$ cat config.mk
export PLATFORM = asap7
export DESIGN_NAME = text_buffer_ctrl
export DESIGN_NICKNAME = d
export VERILOG_FILES = /design/src/rtl/text_buf_pkg.sv /design/src/rtl/text_ram_dp.sv /design/src/rtl/text_buffer_ctrl.sv
export SDC_FILE = /design/constraint.sdc
export NUM_CORES = 1
export LEC_CHECK = 0
export BUFFER_PORTS_ARGS = -buffer_cell BUFx4_ASAP7_75t_R
export CAP_MARGIN = 20
export CORE_MARGIN = 1
export CORE_UTILIZATION = 66
export CORNER = BC
export CTS_CLUSTER_DIAMETER = 40
export DETAILED_ROUTE_END_ITERATION = 16
export GPL_ROUTABILITY_DRIVEN = 0
export PLACE_DENSITY = 0.85
export SYNTH_ARGS = -nofsm -noshare
export SYNTH_HDL_FRONTEND = slang
export SYNTH_SLANG_ARGS = --single-unit
$ cat constraint.sdc
# times in ps, capacitances in fF
create_clock -name clk -period 1010 [get_ports clk]
set_input_delay 101 -clock clk [delete_from_list [all_inputs] [get_ports clk]]
set_output_delay 101 -clock clk [all_outputs]
set_load 3 [all_outputs]
$ cat src/rtl/text_buf_pkg.sv
// rtl/text_buf_pkg.sv - character codes and state encoding for the text buffer controller
package text_buf_pkg;

    localparam logic [7:0] CH_BS       = 8'h08;
    localparam logic [7:0] CH_LF       = 8'h0A;
    localparam logic [7:0] CH_FF       = 8'h0C;
    localparam logic [7:0] CH_CR       = 8'h0D;
    localparam logic [7:0] CH_PRINT_LO = 8'h20;
    localparam logic [7:0] CH_PRINT_HI = 8'h7E;

    typedef enum logic [1:0] {
        CLEAR_ALL,
        IDLE,
        CLEAR_ROW
    } buf_state_t;

    function automatic logic is_printable(input logic [7:0] ch);
        return (ch >= CH_PRINT_LO) && (ch <= CH_PRINT_HI);
    endfunction

endpackage

$ cat src/rtl/text_ram_dp.sv
// rtl/text_ram_dp.sv - character RAM, one synchronous write port and one registered read port
// A same-address read and write in one cycle returns the previous contents.
module text_ram_dp #(
    parameter int DEPTH  = 128,
    parameter int DATA_W = 8,
    parameter int ADDR_W = $clog2(DEPTH)
) (
    input  logic              clk,
    input  logic              reset,
    input  logic              we,
    input  logic [ADDR_W-1:0] waddr,
    input  logic [DATA_W-1:0] wdata,
    input  logic [ADDR_W-1:0] raddr,
    output logic [DATA_W-1:0] rd_data
);

    logic [DATA_W-1:0] mem [DEPTH];

    always_ff @(posedge clk) begin
        if (we) begin
            mem[waddr] <= wdata;
        end
    end

    always_ff @(posedge clk or posedge reset) begin
        if (reset) begin
            rd_data <= '0;
        end else begin
            rd_data <= mem[raddr];
        end
    end

endmodule

$ cat src/rtl/text_buffer_ctrl.sv
// rtl/text_buffer_ctrl.sv - cursor, control-code and scroll handling over a circular character grid
// Screen rows map to RAM rows through top_row so a scroll never moves stored text.
module text_buffer_ctrl
    import text_buf_pkg::*;
#(
    parameter int         COLS      = 32,
    parameter int         ROWS      = 4,
    parameter int         COL_W     = $clog2(COLS),
    parameter int         ROW_W     = $clog2(ROWS),
    parameter bit         SCROLL_EN = 1'b1,
    parameter logic [7:0] FILL_CHAR = 8'h20
) (
    input  logic             clk,
    input  logic             reset,
    input  logic             rx_valid,
    input  logic [7:0]       rx_data,
    output logic             rx_ready,
    input  logic [ROW_W-1:0] rd_row,
    input  logic [COL_W-1:0] rd_col,
    output logic [7:0]       rd_data,
    output logic [ROW_W-1:0] cursor_row,
    output logic [COL_W-1:0] cursor_col,
    output logic [ROW_W-1:0] top_row,
    output logic             busy
);

    localparam int DEPTH  = ROWS * COLS;
    localparam int ADDR_W = $clog2(DEPTH);

    localparam logic [COL_W-1:0]  LAST_COL  = COL_W'(COLS - 1);
    localparam logic [ROW_W-1:0]  LAST_ROW  = ROW_W'(ROWS - 1);
    localparam logic [ADDR_W-1:0] LAST_ADDR = ADDR_W'(DEPTH - 1);
    localparam logic [ADDR_W-1:0] LAST_CCNT = ADDR_W'(COLS - 1);

    function automatic logic [ROW_W-1:0] phys_row(input logic [ROW_W-1:0] srow,
                                                  input logic [ROW_W-1:0] top);
        logic [ROW_W:0] sum;
        sum = {1'b0, srow} + {1'b0, top};
        if (sum >= (ROW_W+1)'(ROWS)) begin
            sum = sum - (ROW_W+1)'(ROWS);
        end
        return sum[ROW_W-1:0];
    endfunction

    function automatic logic [ADDR_W-1:0] cell_addr(input logic [ROW_W-1:0] prow,
                                                    input logic [COL_W-1:0] col);
        return ADDR_W'(prow) * ADDR_W'(COLS) + ADDR_W'(col);
    endfunction

    buf_state_t        state;
    logic [ADDR_W-1:0] clr_cnt;
    logic              accept;
    logic              lf_req;
    logic              we;
    logic [7:0]        wdata;
    logic [ROW_W-1:0]  wr_srow;
    logic [COL_W-1:0]  wr_col;
    logic [ADDR_W-1:0] waddr;
    logic [ADDR_W-1:0] raddr;

    assign rx_ready = (state == IDLE);
    assign busy     = (state != IDLE);
    assign accept   = rx_valid && rx_ready;
    assign lf_req   = accept && ((is_printable(rx_data) && (cursor_col == LAST_COL)) ||
                                 (rx_data == CH_LF));
    assign raddr    = cell_addr(phys_row(rd_row, top_row), rd_col);

    // Write port: clears sweep linearly or along one row; backspace writes at the new position.
    always_comb begin
        we      = 1'b0;
        wdata   = FILL_CHAR;
        wr_srow = cursor_row;
        wr_col  = cursor_col;
        case (state)
            CLEAR_ALL: we = 1'b1;
            CLEAR_ROW: begin
                we     = 1'b1;
                wr_col = clr_cnt[COL_W-1:0];
            end
            IDLE: begin
                if (accept) begin
                    if (is_printable(rx_data)) begin
                        we    = 1'b1;
                        wdata = rx_data;
                    end else if (rx_data == CH_BS) begin
                        if (cursor_col != '0) begin
                            we     = 1'b1;
                            wr_col = cursor_col - 1'b1;
                        end else if (cursor_row != '0) begin
                            we      = 1'b1;
                            wr_srow = cursor_row - 1'b1;
                            wr_col  = LAST_COL;
                        end
                    end
                end
            end
            default: we = 1'b0;
        endcase
        waddr = (state == CLEAR_ALL) ? clr_cnt : cell_addr(phys_row(wr_srow, top_row), wr_col);
    end

    always_ff @(posedge clk or posedge reset) begin
        if (reset) begin
            state      <= CLEAR_ALL;
            clr_cnt    <= '0;
            cursor_row <= '0;
            cursor_col <= '0;
            top_row    <= '0;
        end else begin
            case (state)
                CLEAR_ALL: begin
                    if (clr_cnt == LAST_ADDR) begin
                        clr_cnt <= '0;
                        state   <= IDLE;
                    end else begin
                        clr_cnt <= clr_cnt + 1'b1;
                    end
                end
                CLEAR_ROW: begin
                    if (clr_cnt == LAST_CCNT) begin
                        clr_cnt <= '0;
                        state   <= IDLE;
                    end else begin
                        clr_cnt <= clr_cnt + 1'b1;
                    end
                end
                IDLE: begin
                    if (accept) begin
                        if (is_printable(rx_data)) begin
                            cursor_col <= (cursor_col == LAST_COL) ? '0 : cursor_col + 1'b1;
                        end else begin
                            case (rx_data)
                                CH_CR, CH_LF: cursor_col <= '0;
                                CH_BS: begin
                                    if (cursor_col != '0) begin
                                        cursor_col <= cursor_col - 1'b1;
                                    end else if (cursor_row != '0) begin
                                        cursor_row <= cursor_row - 1'b1;
                                        cursor_col <= LAST_COL;
                                    end
                                end
                                CH_FF: begin
                                    cursor_row <= '0;
                                    cursor_col <= '0;
                                    top_row    <= '0;
                                    clr_cnt    <= '0;
                                    state      <= CLEAR_ALL;
                                end
                                default: cursor_col <= cursor_col;
                            endcase
                        end
                        // The scroll's fresh bottom row is the RAM row that top_row just left.
                        if (lf_req) begin
                            if (cursor_row != LAST_ROW) begin
                                cursor_row <= cursor_row + 1'b1;
                            end else if (SCROLL_EN) begin
                                top_row <= (top_row == LAST_ROW) ? '0 : top_row + 1'b1;
                                clr_cnt <= '0;
                                state   <= CLEAR_ROW;
                            end else begin
                                cursor_row <= '0;
                            end
                        end
                    end
                end
                default: state <= CLEAR_ALL;
            endcase
        end
    end

    text_ram_dp #(
        .DEPTH (DEPTH),
        .DATA_W(8)
    ) u_ram (
        .clk    (clk),
        .reset  (reset),
        .we     (we),
        .waddr  (waddr),
        .wdata  (wdata),
        .raddr  (raddr),
        .rd_data(rd_data)
    );

endmodule

* After elaboration in Yosys (flattened, before gate mapping) *
Memory sizes are Yosys's and may differ from the RTL's. A register that Yosys moved wholly into a read port is not among the register bits.
Index checks and enable logic that the tools add are counted.

storage, ports and cells
  register bits = 18
  memory bits (writable) = 1024
  bits of input ports = 18
  output and inout port bits = 19
  word-level logic and storage cells = 107
  memories kept = 1

operators by class
  add/sub/neg operators = 12
  order comparisons = 4
  eq/ne operators = 15
  multiplexer cells = 54
  reductions and logical operators = 16

memories
  name       words  bits a word  rd ports  clocked after memory_dff  wr ports  RTL line           text
  u_ram.mem  128    8            1         1                         1         text_ram_dp.sv:17  logic [DATA_W-1:0] mem [DEPTH];

operators by type and width
  cell                 count
  $mux 7               8
  $mux 2               23
  $mux 5               7
  $eq 8x4->1 const B   4
  $mux 8               3
  $pmux 7 s3           1
  $pmux 5 s2           2
  $add 7x5->7          2
  $ge 8x6->1 const B   1
  $le 8x7->1 const B   1
  $add 7x1->7 const B  1
  $eq 7x5->1 const B   1
  $eq 7x7->1 const B   1
  $mux 1               7
  $add 2x2->3          2
  $ge 3x3->1 const B   2
  $ne 2x1->1 const B   3
  $pmux 2 s3           1
  $reduce_and 3->1     2
  $reduce_bool 3->1    2
  $sub 2x1->2 const B  3
  $add 5x1->5 const B  1
  $eq 5x5->1 const B   1
  $reduce_bool 5->1    1
  other kinds (14)     21

* Depth between registers and ports, before layout *
Gate-level depths: netlist of the first run.

  word-level depth = 12
  depth in mapped cells = 13
  mapped depth without buffers = 8

* By module *
A second synthesis of the first run with hierarchy kept.

unflattened totals
  cell total of the unflattened synthesis = 5880
  area total of the unflattened synthesis = 730.750 µm²

modules (own cells, without submodules)
  module            times used  cells each  area an instance (µm²)  seq. area each (µm²)
  text_ram_dp       1           5628        700.394                 301.631
  text_buffer_ctrl  1           252         30.356                  6.823

* Worst setup path after synthesis of the first run *
No wires, ideal clock.

  path kind = input port to flip-flop
  start point = in rx_data[7]
  end point = mem u_ram.mem[80][5]
  library setup time = 15.1 ps
  arrival = 395.2 ps
  required time = 994.9 ps
  setup slack = 599.7 ps
  cell stages on the path = 12
  path buffers = 4
  cell sequence = BUFx6f > OR4x2 > OR5x1 > BUFx6f > OR4x2 > NAND3x1 > XNOR2x2 > OA211x2 > BUFx3 > BUFx3 > NAND2x1 > OA21x2

on the way
  longest elaborated chain between the ends = 10
  elaborated cells on any way between the ends = 27
  classes of those cells = 3 x add/sub; 3 x order compare; 1 x eq/ne; 19 x mux; 1 x reduce/logical

ends and longest elaborated chain
  element                                      RTL line                                        text
  start: declaration                           text_buffer_ctrl.sv:16                          input logic [7:0] rx_data,
  $ge 8x6->1, or another cell as far along     text_buf_pkg.sv:18                              return (ch >= CH_PRINT_LO) && (ch <= CH_PRINT_HI);
  $logic_and 1x1->1 or $mux 2 (tied branches)  text_buf_pkg.sv:18, text_buffer_ctrl.sv:85
  $mux 2                                       text_buffer_ctrl.sv:82                          if (is_printable(rx_data)) begin
  $mux 2                                       text_buffer_ctrl.sv:81                          if (accept) begin
  $mux 2                                       text_buffer_ctrl.sv:74                          case (state)
  $add 2x2->3                                  text_buffer_ctrl.sv:38                          sum = {1'b0, srow} + {1'b0, top};
  $ge 3x3->1 or $sub 2x1->2 (tied branches)    text_buffer_ctrl.sv:39, text_buffer_ctrl.sv:40
  $mux 2                                       text_buffer_ctrl.sv:39                          if (sum >= (ROW_W+1)'(ROWS)) begin
  $add 7x5->7                                  text_buffer_ctrl.sv:47                          return ADDR_W'(prow) * ADDR_W'(COLS) + ADDR_W'(col);
  $mux 7                                       text_buffer_ctrl.sv:99                          waddr = (state == CLEAR_ALL) ? clr_cnt : cell_addr(phys_row(wr_srow, top_row), wr_col);
  end: declaration                             text_ram_dp.sv:17

Parallel ways exist; a longest one is shown, timed or not.

* Worst setup path in the final report of the first run *
  start point = reg state[0]
  end point = mem u_ram.mem[83][5]

on the way
  longest elaborated chain between the ends = 9
  elaborated cells on any way between the ends = 21
  classes of those cells = 3 x add/sub; 1 x order compare; 2 x eq/ne; 12 x mux; 3 x reduce/logical

ends and longest elaborated chain
  element                                    RTL line                                        text
  start: declaration                         text_buffer_ctrl.sv:50                          buf_state_t state;
  start signal: assignment                   text_buffer_ctrl.sv:104                         state <= CLEAR_ALL;
  start signal: assignment                   text_buffer_ctrl.sv:114                         state <= IDLE;
  start signal: assignment                   text_buffer_ctrl.sv:122                         state <= IDLE;
  $eq 2x1->1                                 text_buffer_ctrl.sv:61, text_buffer_ctrl.sv:74
  $logic_and 1x1->1                          text_buffer_ctrl.sv:63                          assign accept = rx_valid && rx_ready;
  $mux 2                                     text_buffer_ctrl.sv:81
  $mux 2                                     text_buffer_ctrl.sv:74
  $add 2x2->3                                text_buffer_ctrl.sv:38
  $ge 3x3->1 or $sub 2x1->2 (tied branches)  text_buffer_ctrl.sv:39, text_buffer_ctrl.sv:40
  $mux 2                                     text_buffer_ctrl.sv:39
  $add 7x5->7                                text_buffer_ctrl.sv:47
  $mux 7                                     text_buffer_ctrl.sv:99

Parallel ways exist; a longest one is shown, timed or not.

==> results of run 1 <==
[per-layer routing]
layer	vias up	GRT usage (%)
M6	0	0
M2	25828	38.8
M5	6	1.57
M3	3846	29.1
M1	17496	-
M4	186	3.24
M7	-	0
[area by class of cell]
type | instances | area (sq um)
clock buffers | 72 | 20.6
clock inverters | 14 | 1.47
fillers | 5061 | 342
inverters | 304 | 13.4
multi-input cells | 3595 | 349
flip-flops and latches | 921 | 271
well taps | 296 | 8.63
tie cells | 26 | 1.14
repair buffers | 80 | 8.82
[cells in the mapped netlist (all sizes together) (4+ instances only)]
library cell,n
AND2,176
AND3,382
AND4,4
AO21,675
AO211,4
AO221,6
AO32,9
AOI21,235
AOI211,12
AOI221,4
BUF,510
DFFASRHQN,25
DFFHQN,896
INV,304
NAND2,725
NAND3,4
NOR2,100
NOR3,11
OA21,574
OA211,337
OAI21,44
OAI22,12
OR2,60
OR3,151
OR4,21
OR5,24
XNOR2,5
XOR2,4
[per-stage QoR]
stage	power (mW)	setup WS [ps]	instance area, sq um	hold slack, ps
finish	2.64	323	674	35.6
global route	2.67	306	674	36.3
CTS	2.63	348	674	35.7
detailed placement	1.59	345	652	35.5
global placement	1.59	352	651	35.2
floorplan	1.56	600	675	34.3
[report_power, final]
part,internal (mW),total (mW),switching [mW],leakage [nW]
clock network,0.591,1.09,0.500,21.6
logic,0.0890,0.184,0.0949,316
registers,1.36,1.36,0.00162,134
total,2.04,2.64,0.597,472
[placed cells by master, fill, tap and decap left out, types with 7 or more instances in the layout]
master / count
OR4x1: 16
BUFx6f: 8
TIEHIx1: 25
BUFx12: 11
OA211x2: 337
INVx1: 298
BUFx16f: 47
BUFx4: 33
AO21x2: 7
NAND2x1: 725
INVx3: 10
AND3x1: 377
BUFx3: 34
DFFASRHQNx1: 25
AO21x1: 668
NOR3x1: 11
AND2x2: 176
OAI21x1: 44
OR5x1: 24
AO32x1: 9
OR3x2: 28
OA21x2: 574
AOI211x1: 12
NOR2x1: 96
AOI21x1: 235
OR2x2: 60
OR3x1: 117
OAI22x1: 12
DFFHQNx1: 896
[state kept, by name, summed over array words and instances (netlist names)]
| register | count |
|---|---|
| clr_cnt | 7 |
| cursor_col | 5 |
| state | 2 |
| u_ram.rd_data | 7 |
| cursor_row | 2 |
| u_ram.mem | 896 |
| top_row | 2 |
[kinds of logic after synthesis]
group,share of synthesized area [%]
AO/OA/AOI/OAI,29.6
XOR/XNOR,0.214
buffers and inverters,7.97
flip-flops,40.2
other,0.0130
AND/OR/NAND/NOR,22.0
[worst paths after layout]
check                                       from                to  cells after the start
worst max-delay path                    state[0]  u_ram.mem[83][5]                      7
worst min-delay path            u_ram.mem[71][4]  u_ram.mem[71][4]                      1
worst max register to register          state[0]  u_ram.mem[83][5]                      7
worst min register to register  u_ram.mem[71][4]  u_ram.mem[71][4]                      1
max in group asynchronous                  reset  u_ram.rd_data[1]                      2
min in group asynchronous                  reset     cursor_col[4]                      2
==> flow_summary.yaml, run 1 <==
floorplan:
  die_h_um: 34.0
  io_pins: 37
  start_util_pct: 66.3
  row_count: 118
  core_area_sq_um: 1020
  die_area_sq_um: 1150
  die_w_um: 34.0
timing:
  finClkSkew_ps: 12.3
  relSlewSlack_pct: -52.5
  setup_viol: 0
  fmaxAchievable_mhz: 1460
  rsz0062_at_grt: "no"
  tightest_slew_ps: 488
  slew_viol_final: 81
  fin_setup_tns_ps: 0
  hold_viol: 0
  period_needed_ps: 687
  fin_crit_sh_pct: 68.0
global_routing:
  grt_pass1_vias: 40176
  track_usage_pct: 14.9
  grt_pass1_wl_um: 22300
  overflow: 0
  grt_max_degree: 142
worst_hold_path:
  hold_path.class: "reg2reg"
detailed_routing:
  drc: 0
  m3_wirelength_um: 7010
  wl_m2_um: 5330
  via_count: 47362
  drt_first_iter_violations: 1658
  viasPerCell: 8.92
  dr_wl_m4_um: 2260
  drt_pre_antenna_iters: 4
  final_antenna_net_count: 0
  post_drt_wl_per_cell_um: 2.79
  highest_layer: "M6"
  wl_um: 14800
setup_path:
  cp.required_ps: 1079
  critPathBufInv: 1
  cpMostUsedCell: "NAND2x1"
  cp_slowest_cell: "NOR3x1"
  cp-end-kind: "flip-flop"
  crit_type: "reg2reg"
  crit_chain: "INVx1 -> NAND2x1 -> NOR2x1 -> AOI221x1 -> NOR3x1 -> NAND2x1 -> OA21x2"
  slowest_delay_ps: 135
  worstPathArrival_ps: 755
  r2r_slack_ps: 323
  cp-start-kind: "flip-flop"
  worst-path-max-fanout: 33
  crit_family: "simple AND/OR/NAND/NOR gates"
synth:
  seq_area_frac_synth_pct: 40.2
  syn_inst: 5332
  synthTopCellsByArea: "DFFHQNx1, NAND2x1, OA21x2, AO21x1, OA211x2"
  synth_flop_cell: "DFFHQNx1"
  ys_seq_elements: 921
  ys.warnings.count: 1
  synth_top_cell_area_share_pct: 38.8
  syn_avg_cell_area_sq_um: 0.126
  synth_top_area_cell: "DFFHQNx1"
  async_reset_ff_share_pct: 2.71
  synth_area_sq_um: 674
  synth_cell_types: 49
placed_design:
  placedCellCount: 5221
  port_buffers: 35
  dp_hpwl_um: 8840
layout:
  n_antenna_cell: 0
  fin_nets: 4992
  drive_gt1_share_pct: 27.9
  final_core_util_pct: 66.3
  syn2layout_area_growth_pct: 0.0628
  fin_cells: 5308
clocking:
  clockRootBuffer: "BUFx8"
  htreeDepth: 2
  post_cts_resized: 0
  holdBufCountCts: 0
  postCtsSetupBuffers: 0
  numCtsBuffers: 46
  clockBufferDepth: 3
  cts_tree: "built"
  clock_latency_ps: 83
  clkSinkCount: 921
  clk_pin_slew_ps: 15
power:
  p_per_area_nw_per_um2: 3910
  p_leak_nw: 472
  irDropWorstVdd_uv: 2790
run:
  cap_violations: 0
status:
  violations: "slew limit"
  status: "finished with violations"
Note: power is estimated with default switching activity, not from simulation.
==> run 2, diff against run 1 <==
--- a/config.mk
+++ b/config.mk
@@ -8,12 +8,12 @@
 export BUFFER_PORTS_ARGS = -buffer_cell BUFx4_ASAP7_75t_R
 export CAP_MARGIN = 20
 export CORE_MARGIN = 1
-export CORE_UTILIZATION = 66
+export CORE_UTILIZATION = 63
 export CORNER = BC
 export CTS_CLUSTER_DIAMETER = 40
 export DETAILED_ROUTE_END_ITERATION = 16
 export GPL_ROUTABILITY_DRIVEN = 0
-export PLACE_DENSITY = 0.85
+export PLACE_DENSITY = 0.82
 export SYNTH_ARGS = -nofsm -noshare
 export SYNTH_HDL_FRONTEND = slang
 export SYNTH_SLANG_ARGS = --single-unit
==> constraint.sdc (replaced) <==
# times in ps, capacitances in fF
create_clock -name clk -period 640 [get_ports clk]
set_input_delay 64 -clock clk [delete_from_list [all_inputs] [get_ports clk]]
set_output_delay 64 -clock clk [all_outputs]
set_load 3 [all_outputs]
==> flow_summary.yaml, run 2 (synthesis gave the netlist of run 1 again) <==
status:
  status: "finished with violations"
  violations: "slew limit"
timing:
  tightest_slew_ps: 360
  fin_setup_tns_ps: 0
  setup_viol: 0
  fin_crit_sh_pct: 87.9
  hold_viol: 0
  period_needed_ps: 562
  slew_viol_final: 44
  rsz0062_at_grt: "no"
  fmaxAchievable_mhz: 1780
  finClkSkew_ps: 11.6
  relSlewSlack_pct: -12.4
floorplan:
  die_h_um: 34.7
  core_area_sq_um: 1060
  die_area_sq_um: 1200
  start_util_pct: 63.7
  die_w_um: 34.7
  row_count: 120
  io_pins: 37
layout:
  regMostFlops: "u_ram.mem"
  final_common_cell: "DFFHQNx1"
  drive_gt1_share_pct: 28.2
  n_antenna_cell: 0
  mostFrequentLayoutCells: "DFFHQNx1, NAND2x1, AO21x1"
  fin_nets: 5016
  largest_register_ffs: 896
  syn2layout_area_growth_pct: 0.244
  n_fill_cell: 5365
  multi_input_area_sq_um: 349
  reg_top3: "u_ram.mem (896), clr_cnt (7), u_ram.rd_data (7)"
  regArea_sq_um: 271
  fin_cells: 5336
setup_path:
  crit_type: "reg2reg"
  slowest_delay_ps: 90
  cp.required_ps: 714
  worstPathArrival_ps: 636
  r2r_slack_ps: 78
  cp-end-kind: "flip-flop"
  cp_slowest_cell: "NAND2x1"
  crit_chain: "BUFx3 -> INVx1 -> NAND2x1 -> OA211x2 -> AO221x1 -> NOR3x1 -> BUFx3 -> NAND2x1 -> AOI21x1"
  worst-path-max-fanout: 48
  cp-start-kind: "flip-flop"
detailed_routing:
  post_drt_wl_per_cell_um: 2.83
  drt_first_iter_violations: 1500
  drc: 0
  drt_pre_antenna_iters: 5
  viasPerCell: 8.92
  via_count: 47586
  wl_um: 15100
  final_antenna_net_count: 0
power:
  power.share.switching_pct: 22.7
  clkPwrFrac_pct: 40.9
  internal-power_mw: 3.19
  p_per_area_nw_per_um2: 6100
  seqPwrFrac_pct: 52.1
  irDropWorstVdd_uv: 3010
  pwr-share-comb_pct: 7.0
  p_sw_mw: 0.934
  p_leak_nw: 474
placed_design:
  placedCellCount: 5251
  dp_hpwl_um: 9260
  port_buffers: 35
worst_hold_path:
  hold_path.class: "in2reg"
clocking:
  post_cts_resized: 0
  clock_latency_ps: 82
  htreeDepth: 2
  clkSinkCount: 921
  clockRootBuffer: "BUFx8"
  cts_tree: "built"
  numCtsBuffers: 46
  clockBufferDepth: 3
  clk_pin_slew_ps: 18
  holdBufCountCts: 0
  postCtsSetupBuffers: 0
global_routing:
  grt_max_degree: 120
  grt_pass1_wl_um: 22700
  overflow: 0
  grt_pass1_vias: 40358
  track_usage_pct: 14.6
run:
  cap_violations: 0
==> run 2: cell types whose count changed in the layout (fill, tap and decap cells not counted), moves of 2 or more <==
cell and delta:
BUFx4f +7, BUFx16f -3, BUFx6f +8, INVx3 -4, BUFx3 +19, BUFx2 +2
BUFx12 -3
==> run 2: per-layer routing <==
metal	track usage [%]	wire, um
M2	38.0	5550
M3	28.6	7130
M4	3.25	2180
M5	1.54	217
M6	0	12
M7	0	0
==> run 2: final cells by class <==
type / instances / share of cell area [%]
Multi-Input combinational cell: 3595 / 51.7
Clock inverter: 8 / 0.138
Timing Repair Buffer: 104 / 1.58
Sequential cell: 921 / 40.1
Clock buffer: 77 / 3.02
Inverter: 304 / 1.99
Tap cell: 301 / 1.30
Tie cell: 26 / 0.168
==> run 2: power groups by stage <==
stage	registers, mW	clock network [mW]	logic [mW]
3_3_place_gp	2.23	0	0.280
2_1_floorplan	2.23	0	0.240
4_1_cts	2.15	1.68	0.282
3_5_place_dp	2.23	0	0.281
5_1_grt	2.15	1.73	0.296
6_report	2.15	1.68	0.289
==> run 2: path summary, 6_finish.rpt <==
check                                   from           endpoint  cells past startpoint
setup / recovery                    state[0]   u_ram.mem[69][0]                      9
hold / removal                    rx_data[2]      cursor_row[1]                      4
setup reg to reg                    state[0]   u_ram.mem[69][0]                      9
hold reg to reg            u_ram.mem[115][4]  u_ram.mem[115][4]                      1
max in group asynchronous              reset   u_ram.rd_data[1]                      2
min in group asynchronous              reset      cursor_row[0]                      2
==> run 2: worst max-delay path, delay by kind of cell (launching register included) <==
| family | cells | cell delay (ps) |
|---|---|---|
| DFF | 1 | 40 |
| and+or+nand+nor | 3 | 214 |
| buffers and inverters | 3 | 129 |
| AOI/OAI and AO/OA | 3 | 120 |
==> run 2: per-stage QoR <==
stage / setup WS (ps) / hold WS [ps] / total power, mW / utilization, % / cell area [sq um]
floorplan: 267 / 34.3 / 2.47 / - / 675
global placement: 113 / 35.2 / 2.51 / 61.8 / 654
detailed placement: 101 / 35.6 / 2.51 / 61.8 / 654
CTS: 100 / 11.4 / 4.11 / 63.8 / 676
global route: 65.5 / 13.4 / 4.17 / 63.8 / 676
finish: 77.5 / 17.8 / 4.12 / 63.8 / 676
